[src/rtl/reg_bank_dump_ctrl.sv]
// reg_bank_dump_ctrl: streams every register-bank word out, lowest address first, over valid/ready.
// Optional DUMP_SNAPSHOT_EN captures the whole bank at start so the dump is an atomic snapshot.
module reg_bank_dump_ctrl #(
   parameter int DATA_LENGTH = 32,
   parameter int REGS_QTY = 32,
   localparam int ADDR_LENGTH = $clog2(REGS_QTY)
) (
   input  logic                            clk,
   input  logic                            rst,
   input  logic [DATA_LENGTH*REGS_QTY-1:0] q_bank,
   input  logic                            start,
   input  logic                            out_ready,
   output logic                            out_valid,
   output logic [DATA_LENGTH-1:0]          out_data,
   output logic [ADDR_LENGTH-1:0]          out_addr,
   output logic                            busy,
   output logic                            done
);
   typedef enum logic [1:0] {IDLE, SEND, DONE} state_e;
   state_e state_q;
   logic out_valid_q, busy_q, done_q;
   logic [DATA_LENGTH-1:0] out_data_q;
   logic [ADDR_LENGTH-1:0] out_addr_q, addr_d;
   logic [DATA_LENGTH*REGS_QTY-1:0] src;
   logic [DATA_LENGTH-1:0] words [REGS_QTY];
`ifdef DUMP_SNAPSHOT_EN
   logic [DATA_LENGTH*REGS_QTY-1:0] snap_q;
   always_ff @(posedge clk or posedge rst)
      if (rst) snap_q <= '0;
      else if (state_q == IDLE && start) snap_q <= q_bank;
   assign src = snap_q;
`else
   assign src = q_bank;
`endif
   for (genvar i = 0; i < REGS_QTY; i++) begin : g_w
      assign words[i] = src[i*DATA_LENGTH +: DATA_LENGTH];
   end
   assign addr_d = out_addr_q + 1'b1;
   always_ff @(posedge clk or posedge rst)
      if (rst) begin
         state_q     <= IDLE;
         out_valid_q <= 1'b0;
         out_data_q  <= '0;
         out_addr_q  <= '0;
         busy_q      <= 1'b0;
         done_q      <= 1'b0;
      end else begin
         case (state_q)
            IDLE: if (start) begin
               state_q     <= SEND;
               out_data_q  <= q_bank[DATA_LENGTH-1:0];
               out_addr_q  <= '0;
               out_valid_q <= 1'b1;
               busy_q      <= 1'b1;
            end
            SEND: if (out_valid_q && out_ready) begin
               if (out_addr_q == ADDR_LENGTH'(REGS_QTY-1)) begin
                  state_q     <= DONE;
                  out_valid_q <= 1'b0;
                  busy_q      <= 1'b0;
                  done_q      <= 1'b1;
               end else begin
                  out_data_q <= words[addr_d];
                  out_addr_q <= addr_d;
               end
            end
            DONE: begin
               done_q  <= 1'b0;
               state_q <= IDLE;
            end
            default: state_q <= IDLE;
         endcase
      end
   assign out_valid = out_valid_q;
   assign out_data  = out_data_q;
   assign out_addr  = out_addr_q;
   assign busy      = busy_q;
   assign done      = done_q;
endmodule

[config.mk]
export PLATFORM = asap7
export DESIGN_NAME = reg_bank_dump_ctrl
export DESIGN_NICKNAME = d
export VERILOG_FILES = /design/src/rtl/reg_bank_dump_ctrl.sv
export SDC_FILE = /design/constraint.sdc
export NUM_CORES = 1
export LEC_CHECK = 0
export ABC_AREA = 1
export ABC_CLOCK_PERIOD_IN_PS = 535
export BUFFER_PORTS_ARGS = -buffer_cell BUFx2_ASAP7_75t_R
export CAP_MARGIN = 20
export CORE_AREA = 1 1 35.4 35.6
export CORNER = WC
export CTS_BUF_LIST = BUFx4_ASAP7_75t_R BUFx8_ASAP7_75t_R
export DETAILED_ROUTE_END_ITERATION = 6
export DIE_AREA = 0 0 36.4 36.6
export PLACE_DENSITY = 0.55
export SYNTH_ARGS = -nofsm -noshare
export SYNTH_HDL_FRONTEND = slang
export SYNTH_SLANG_ARGS = --single-unit
[constraint.sdc]
# times in ps, capacitances in fF
create_clock -name clk -period 535 [get_ports clk]
set_input_delay 107 -clock clk [delete_from_list [all_inputs] [get_ports clk]]
set_output_delay 107 -clock clk [all_outputs]
set_load 5 [all_outputs]
==> out/summary.txt, run 1 <==
Yosys reg bits = 41
Final WL = 13900 um
# hold bufs at CTS = 0
Max frequency = 1930 MHz
Synth top area share = 14.7%
H-tree depth = 2
Initial Util = 19.7%
Commonest non-fill, non-tap cell in the layout = BUFx2
Mapped Area = 232 um^2
Number of remaining DRC errors = 0
Min cycle time layout = 519 ps
Synthesized instance count = 2235
Slowest stage delay, CP = 96 ps
Worst Setup SP = out_addr[1]$_DFFE_PP0P_
Clk buf depth = 2
Synth cell types = 29
Xor/xnor share of the synthesized area = 0.208%
# fillers = 5894
Most frequent cells in the layout = BUFx2, NOR2x1, OAI21x1
CTS tree = done
Reg2Reg Setup Slack = 16 ps
Area growth, synth to finish = 41.7%
Sink Count = 41
Root Buffer = BUFx8
Skew final = 7.54 ps
Mean post-synth cell area = 0.104 um^2
Via count = 26622
First-pass GRT wire length = 18300 um
Full die area = 0.00133 mm^2
Layout cell share with drive strength beyond 1 = 47.5%
Crit-path cells = BUFx6f > BUFx6f > BUFx6f > OAI22x1 > NOR2x1 > OAI21x1 > AOI21x1 > OAI21x1 > AOI21x1
Maximum VDD drop = 3150 uV
Largest net degree at the start of global routing = 62
Adder-cell share of the synthesized area = 0%
Worst-path clk slew = 34 ps
# IOs = 1068
GP Congestion = 0.644
Worst setup EP type = flop
Outcome = finished, final reports clean
LEAKAGE = 3680 nW
Core area = 0.00118 mm^2
Worst slew pin tran = 204 ps
Final period util = 96.9%
Worst EP arrival = 566 ps
PD cells = 9840 mW/mm^2
Antenna diodes = 0
Post-DRT Antenna Nets = 0
Wirelength per Cell = 3.82 um
Yosys warnings = 1
Crit Path Max Fanout = 39
Later-pin clock latency in the skew report = 79 ps
Setup WS pre-CTS = -12.3 ps
Tot Pwr = 3.23 mW
Port Buffer Count = 1067
Sequential share of the synthesized area = 6.70%
GRT overflow = 0
Vias in the first global route = 24672
RSZ-0062 raised after global routing = yes
Simple-gate portion of the synthesized area = 35.8%
Largest family of logic cells by synthesized area = compound AO/OA/AOI/OAI gates
First drt pass iteration count = 4
CTS buffer count = 5
CP Class = reg -> reg
Die H = 36.6 um
Die width = 36.4 um
Final setup vio count = 0
Relative slew margins = 36.2%
Final setup margin = 16.5 ps
CP Data Required Time = 583 ps
Post-synthesis compound-gate area fraction = 46.1%
DP HPWL = 12200 um
Final hold vios = 0
Total track usage = 12.0%
Initial DRC count = 442
Synth area leaders = OAI21x1, AOI21x1, NOR2x1, AND2x2, DFFASRHQNx1
Max_cap viols = 0
Hold crit path type = in -> async
Site row count = 127
CP startpoint kind = flop
Vias/cell = 7.30
Largest delay contributor family on the critical path = compound AO/OA/AOI/OAI gates
Final Max Tran Viols = 0
WP buf/inv = 3
Critical Path Most Common Cell = BUFx6f
Nets = 4355
FF-to-FF Start = out_addr[1]$_DFFE_PP0P_
Yosys top cell by area = OAI21x1
Slowest stage cell, crit path = DFFASRHQNx1
==> power by group <==
group	total (mW)	switching, mW	leakage [nW]	internal [mW]
clock	0.0618	0.0346	20.2	0.0272
sequential	0.138	0.0124	102	0.125
combinational	3.03	1.86	3560	1.17
==> path summary, 6_finish.rpt <==
path,endpoint,depth (start not counted)
max in group asynchronous,out_data[17]$_DFFE_PP0P_,3
min in group clk,out_data[20]$_DFFE_PP0P_,5
worst max-delay path,out_data[12]$_DFFE_PP0P_,9
worst min register to register,out_addr[3]$_DFFE_PP0P_,1
worst max register to register,out_data[12]$_DFFE_PP0P_,9
worst min-delay path,out_data[6]$_DFFE_PP0P_,2
==> state kept, by name (all words and copies together), names as in the netlist <==
register and flops:
out_addr 5, state_q 2, busy 1, done 1
out_data 32
==> routing by layer <==
metal	global-route usage, %	wire length (um)	vias up
M7	0	0	-
M4	6.12	1900	671
M1	-	-	9740
M2	25.5	4960	13884
M5	5.54	1120	2
M6	0.140	17	4
M3	21.9	5920	2321
==> area by class of cell <==
| cell class | count | area [um^2] | area share [%] |
|---|---|---|---|
| inverter | 208 | 9.42 | 2.87 |
| multi-input combinational | 1774 | 191 | 58.0 |
| clock inverter | 3 | 0.452 | 0.138 |
| timing repair buffer | 1256 | 100 | 30.6 |
| clock buffer | 5 | 0.875 | 0.266 |
| sequential | 41 | 15.5 | 4.73 |
| tie | 41 | 1.79 | 0.546 |
| tap | 318 | 9.27 | 2.82 |
==> Yosys cell counts, drive strengths merged <==
library cell	n
DFFASRHQN	41
NOR2	330
XOR2	3
AO21	48
TIEHI	1
OA22	1
AOI21	271
OAI21	292
NAND3	2
NAND2	107
INV	208
NOR3	77
BUF	211
AND4	1
OR4	1
OR3	34
OA21	48
AND3	78
AND2	252
AOI22	87
OAI22	46
AO22	96
==> cell families after synthesis <==
logic type,count (synthesis)
buf+inv,419
simple gates,882
flops,41
xor+xnor,3
other cells,1
compound gates,889
==> per-stage QoR <==
step / hold slack [ps] / instance area [um^2] / util, % / TNS, ps / cells
global route: 67.4 / 328 / 27.9 / -10.6 / 3646
detailed placement: 83.7 / 324 / 27.5 / -16.4 / 3630
global placement: 83.2 / 324 / 27.5 / -22.1 / 3630
floorplan: 80.8 / 234 / - / 0 / 2275
finish: 69.2 / 328 / 27.9 / 0 / 3646
CTS: 67.2 / 326 / 27.7 / 0 / 3638
==> what timing repair did <==
action / CTS / global route
pin swaps: 0 / 1
cloned: 0 / 2
endpoints found under the setup margin: 4 / 34
resized for setup: 9 / 45
setup buffers: 0 / 6
Note: power is estimated with default switching activity, not from simulation.
==> run 2: changes to the inputs <==
--- a/config.mk
+++ b/config.mk
@@ -15,6 +15,7 @@
 export DETAILED_ROUTE_END_ITERATION = 6
 export DIE_AREA = 0 0 36.4 36.6
 export PLACE_DENSITY = 0.55
+export SETUP_SLACK_MARGIN = 30.0
 export SYNTH_ARGS = -nofsm -noshare
 export SYNTH_HDL_FRONTEND = slang
 export SYNTH_SLANG_ARGS = --single-unit
==> run 2 against run 1 <==
  * Critical path depth unchanged
  * Largest power group unchanged
  * Final cell count increased by 1.6%
  * Clock skew decreased by 0.34 ps
  * Die area unchanged
  * Sequential cell count unchanged
  * Non-clock buffer count increased by 59
  * Sequential share of layout area decreased by 0.14 points
  * Design area increased by 3.1%
  * Worst hold slack improved by 0.61 ps
  * Sequential power about the same
==> out/summary.txt, run 2 (synthesized netlist as in run 1, its figures left out) <==
CP startpoint kind = flop
First-pass GRT wire length = 18500 um
CP Capture Point = out_data[12]$_DFFE_PP0P_
M3 WL post-DR = 5980 um
Worst slew pin tran = 196 ps
CP Data Required Time = 583 ps
Worst Setup SP = out_addr[1]$_DFFE_PP0P_
Max_cap viols = 0
LEAKAGE = 3910 nW
Worst setup EP type = flop
Final core occ = 28.7%
Die width = 36.4 um
Root Buffer = BUFx8
Sink Count = 41
Layout cell share with drive strength beyond 1 = 48.7%
Fin cells = 3705
Full die area = 0.00133 mm^2
Final setup margin = 26.5 ps
Post-route cell area = 338 um^2
Antenna diodes = 0
Most frequent cells in the layout = BUFx2, NOR2x1, OAI21x1
FF-to-FF Start = out_addr[1]$_DFFE_PP0P_
Die H = 36.6 um
Largest net degree at the start of global routing = 62
DP HPWL = 12200 um
# hold bufs at CTS = 0
Commonest non-fill, non-tap cell in the layout = BUFx2
# IOs = 1068
Total track usage = 12.1%
Crit-path cells = BUFx6f > BUFx6f > BUFx10 > OAI22x1 > NOR2x1 > OAI21x1 > AOI21x1 > OAI21x1 > AOI21x1
Largest delay contributor family on the critical path = compound AO/OA/AOI/OAI gates
Crit Path Max Fanout = 39
PD cells = 10100 mW/mm^2
Nets = 4414
M4 wire len = 1960 um
H-tree depth = 2
Critical path depth in cells = 9
Placed cells = 3630
Final period util = 95.0%
CP Class = reg -> reg
Final hold vios = 0
Setup WS pre-CTS = -12.3 ps
Vias/cell = 7.28
First drt pass iteration count = 4
Initial Util = 19.7%
Slowest stage delay, CP = 96 ps
Skew final = 7.20 ps
RSZ-0062 raised after global routing = yes
Vias in the first global route = 24802
Maximum VDD drop = 3460 uV
Final Max Tran Viols = 0
CTS buffer count = 5
Core area = 0.00118 mm^2
GRT overflow = 0
Final WL = 14100 um
Max reg flops = 32
Post-DRT Antenna Nets = 0
Worst EP arrival = 556 ps
Area growth, synth to finish = 46.0%
Worst-path clk slew = 34 ps
Routed length on M2 = 5030 um
Reg2Reg Setup Slack = 27 ps
Final setup vio count = 0
Later-pin clock latency in the skew report = 79 ps
Clk buf depth = 2
Outcome = finished, final reports clean
WP buf/inv = 3
Hold crit path type = in -> async
Wirelength per Cell = 3.80 um
Max frequency = 1970 MHz
Relative slew margins = 38.8%
Area after DPL = 324 um^2
Port Buffer Count = 1067
CTS tree = done
Number of remaining DRC errors = 0
Min cycle time layout = 508 ps
FF-to-FF End = out_data[12]$_DFFE_PP0P_
Reg2Reg Depth = 9
Via count = 26982
Slowest stage cell, crit path = DFFASRHQNx1
GP Congestion = 0.644
Site row count = 127
Initial DRC count = 484
run 2: changes by cell type in the layout (fill, tap and decap cells not counted), sizes merged:
cell,change
BUF,+59
run 2: layout make-up:
cell class / count / area, um^2
repair buffers: 1315 / 110
clock inverters: 3 / 0.452
flip-flops and latches: 41 / 15.5
well taps: 318 / 9.27
tie cells: 41 / 1.79
multi-input cells: 1774 / 191
clock buffers: 5 / 0.875
inverters: 208 / 9.54
fillers: 5939 / 839
run 2: how the worst min path moves through the flow:
stage,end,slack (ps),depth (start not counted)
2_1_floorplan,out_addr[3]$_DFFE_PP0P_,81,1
3_3_place_gp,out_addr[3]$_DFFE_PP0P_,83,1
3_5_place_dp,out_addr[3]$_DFFE_PP0P_,84,1
4_1_cts,out_data[6]$_DFFE_PP0P_,67,2
5_1_grt,out_data[6]$_DFFE_PP0P_,68,2
6_report,out_data[6]$_DFFE_PP0P_,70,2
run 2: per-stage QoR:
stage / power, mW / hold slack, ps / setup TNS [ps]
floorplan: 2.37 / 80.8 / 0
global placement: 3.14 / 83.2 / -22.1
detailed placement: 3.14 / 83.7 / -16.4
CTS: 3.34 / 67.2 / 0
global route: 3.58 / 68.3 / 0
finish: 3.42 / 69.9 / 0
run 2: what timing repair did:
action                                  in CTS  in global routing
setup buffers                               11                 46
resized for setup                          117                 62
cloned                                       7                  3
endpoints found under the setup margin      35                 35
pin swaps                                   17                 21
run 2: where the power goes:
part	switching (mW)	internal [mW]
clock	0.0354	0.0272
sequential	0.0122	0.125
combinational	1.91	1.31
total	1.96	1.46
run 2: routing by layer:
layer | share of wire, % | GRT usage, % | vias up
M5 | 7.9 | 5.49 | 2
M7 | 0 | 0 | -
M3 | 42 | 22.1 | 2402
M1 | - | - | 9858
M4 | 14 | 6.19 | 689
M2 | 36 | 26.0 | 14027
M6 | 0.12 | 0.140 | 4
==> run 3: changes to the inputs <==
--- a/config.mk
+++ b/config.mk
@@ -5,16 +5,15 @@
 export SDC_FILE = /design/constraint.sdc
 export NUM_CORES = 1
 export LEC_CHECK = 0
-export ABC_AREA = 1
 export ABC_CLOCK_PERIOD_IN_PS = 535
 export BUFFER_PORTS_ARGS = -buffer_cell BUFx2_ASAP7_75t_R
 export CAP_MARGIN = 20
-export CORE_AREA = 1 1 35.4 35.6
+export CORE_AREA = 1 1 35.5 35.7
 export CORNER = WC
 export CTS_BUF_LIST = BUFx4_ASAP7_75t_R BUFx8_ASAP7_75t_R
 export DETAILED_ROUTE_END_ITERATION = 6
-export DIE_AREA = 0 0 36.4 36.6
-export PLACE_DENSITY = 0.55
+export DIE_AREA = 0 0 36.5 36.7
+export PLACE_DENSITY = 0.49
 export SETUP_SLACK_MARGIN = 30.0
 export SYNTH_ARGS = -nofsm -noshare
 export SYNTH_HDL_FRONTEND = slang
==> run 3 against run 2 <==
  * The run now ends with negative setup slack unresolved
  * Sequential cell count unchanged
  * Die area rose by 0.55%
  * Total power shrank 30%
  * Clock power fell by 7.8%
  * Utilization down 6.7 points
  * First-iteration DRC count rose by 12%
  * Via count down 15%
==> out/summary.txt, run 3 <==
Sink Count = 41
Skew final = 4.03 ps
Layout cell share with drive strength beyond 1 = 77.2%
Yosys top cell by area = OA222x2
Yosys warnings = 1
Area growth, synth to finish = 63.0%
Initial Util = 13.5%
Clk pwr share = 2.4%
Max reg flops = 32
Antenna diodes = 0
GRT overflow = 0
Synth cell types = 34
GP Congestion = 0.657
Full die area = 0.00134 mm^2
Initial DRC count = 541
First-pass GRT wire length = 17600 um
Nets = 3574
First drt pass iteration count = 4
CTS buffer count = 5
Final hold vios = 0
Crit Path Max Fanout = 28
Vias/cell = 8.00
Routed length on M2 = 4660 um
Violations in the final reports = negative setup slack
Hold crit path type = in -> async
Final setup margin = -36.8 ps
Switching portion of total power = 45.1%
Primary FF master, synth = DFFASRHQNx1
Final setup vio count = 33
PD cells = 9200 mW/mm^2
Commonest cells in the netlist = AND2x2, OA222x2, AO21x1
DP HPWL = 12300 um
Relative slew margins = 33.9%
Site row count = 128
M4 wire len = 2010 um
Synth top area share = 18.3%
Root Buffer = BUFx8
Final setup TNS = -705 ps
CP startpoint kind = flop
Critical Path Most Common Cell = BUFx6f
Asr flop ratio synth = 100%
Reg power frac = 6.1%
Worst-path clk slew = 29 ps
Commonest non-fill, non-tap cell in the layout = BUFx2
H-tree depth = 2
Slowest stage delay, CP = 102 ps
# hold bufs at CTS = 0
Core area = 0.00119 mm^2
Later-pin clock latency in the skew report = 76 ps
Worst setup EP type = flop
Synth area leaders = OA222x2, AND2x2, OA22x2, DFFASRHQNx1, AO21x1
Sequential share of the synthesized area = 9.66%
CP Class = reg -> reg
Final core occ = 22.0%
Maximum VDD drop = 2290 uV
Net switching power = 1.09 mW
Clk buf depth = 2
Synthesized instance count = 1401
Wirelength per Cell = 4.89 um
Largest net degree at the start of global routing = 49
Total track usage = 11.8%
Worst slew pin tran = 211 ps
Final WL = 14000 um
Max frequency = 1750 MHz
Post-DRT Antenna Nets = 0
Most frequent cells in the layout = BUFx2, AND2x2, OA222x2
Port Buffer Count = 1067
Final period util = 107%
Tot Pwr = 2.41 mW
Die width = 36.5 um
Die H = 36.7 um
Pint = 1.32 mW
Largest delay contributor family on the critical path = simple AND/OR/NAND/NOR gates
Worst EP arrival = 643 ps
Vias in the first global route = 20710
CTS tree = done
Max_cap viols = 0
RSZ-0062 raised after global routing = yes
Yosys reg bits = 41
Outcome = finished with violations
Crit-path cells = BUFx6f > OR3x2 > BUFx12f > BUFx6f > OA222x2 > OA22x2 > AND3x1 > OR4x1 > OA21x2
Number of remaining DRC errors = 0
Most common cell in the netlist = AND2x2
Final Max Tran Viols = 0
CP Data Required Time = 606 ps
Hold Slack = 73.6 ps
# IOs = 1068
Slowest stage cell, crit path = DFFASRHQNx1
Setup WS pre-CTS = -59.1 ps
M3 WL post-DR = 6120 um
Gate power share = 91.5%
Mean post-synth cell area = 0.115 um^2
LEAKAGE = 3190 nW
Via count = 22925
WP buf/inv = 3
Min cycle time layout = 572 ps
Mapped Area = 161 um^2
run 3: worst reg2reg max path: stages (launching register included):
cell         delay [ps]
DFFASRHQNx1         102
BUFx6f               42
OR3x2                70
BUFx12f              38
BUFx6f               90
OA222x2              54
OA22x2               44
AND3x1               32
OR4x1                55
OA21x2               38
run 3: cell type report:
| type | count | area [um^2] |
|---|---|---|
| Fill cell | 5645 | 928 |
| Multi-Input combinational cell | 1120 | 130 |
| Timing Repair Buffer | 1271 | 102 |
| Sequential cell | 41 | 15.5 |
| Tap cell | 321 | 9.36 |
| Inverter | 66 | 3.19 |
| Tie cell | 41 | 1.79 |
| Clock buffer | 5 | 0.875 |
| Clock inverter | 2 | 0.131 |
run 3: cell families (layout without fill, tap and decap cells):
family	count (synthesis)	in the layout	synth area share, %
AND/OR/NAND/NOR	417	417	23.1
flip-flops	41	41	9.66
buffers and inverters	239	1344	10.2
other	1	41	0.0272
XOR/XNOR	5	5	0.526
AO/OA/AOI/OAI	698	698	56.5
run 3: power groups by stage:
stage / combinational [mW] / clock, mW / sequential [mW]
2_1_floorplan: 1.51 / 0 / 0.138
3_3_place_gp: 2.09 / 0 / 0.151
3_5_place_dp: 2.09 / 0 / 0.149
4_1_cts: 2.14 / 0.0597 / 0.148
5_1_grt: 2.30 / 0.0621 / 0.150
6_report: 2.21 / 0.0577 / 0.147
run 3: per-stage QoR:
stage,instances,cell area [um^2]
3_5_place_dp,2822,253
2_1_floorplan,1441,163
4_1_cts,2839,257
3_3_place_gp,2822,253
5_1_grt,2867,262
6_report,2867,262
run 3: worst paths after layout:
path | start | slack [ps] | endpoint | depth (start not counted)
setup / recovery | out_addr[1]$_DFFE_PP0P_ | -37 | out_data[3]$_DFFE_PP0P_ | 9
hold / removal | rst | 74 | done$_DFFE_PP0P_ | 2
setup reg to reg | out_addr[1]$_DFFE_PP0P_ | -37 | out_data[3]$_DFFE_PP0P_ | 9
hold reg to reg | done$_DFFE_PP0P_ | 98 | done$_DFFE_PP0P_ | 1
max in group asynchronous | rst | 327 | out_addr[3]$_DFFE_PP0P_ | 3
min in group clk | start | 74 | busy$_DFFE_PP0P_ | 2
run 3: repair_timing:
action                                  in CTS  in global routing
endpoints found under the setup margin      37                 37
cloned                                       2                  8
pin swaps                                    7                  7
setup buffers                                8                 20
resized for setup                           62                 57
run 3: per-layer routing:
layer | share of wire (%) | up-vias | GRT usage, %
M1 | - | 7937 | -
M2 | 33 | 12029 | 22.5
M3 | 44 | 2290 | 22.4
M4 | 14 | 663 | 7.26
M5 | 8.7 | 6 | 5.92
M6 | 0 | 0 | 0
M7 | 0 | - | 0
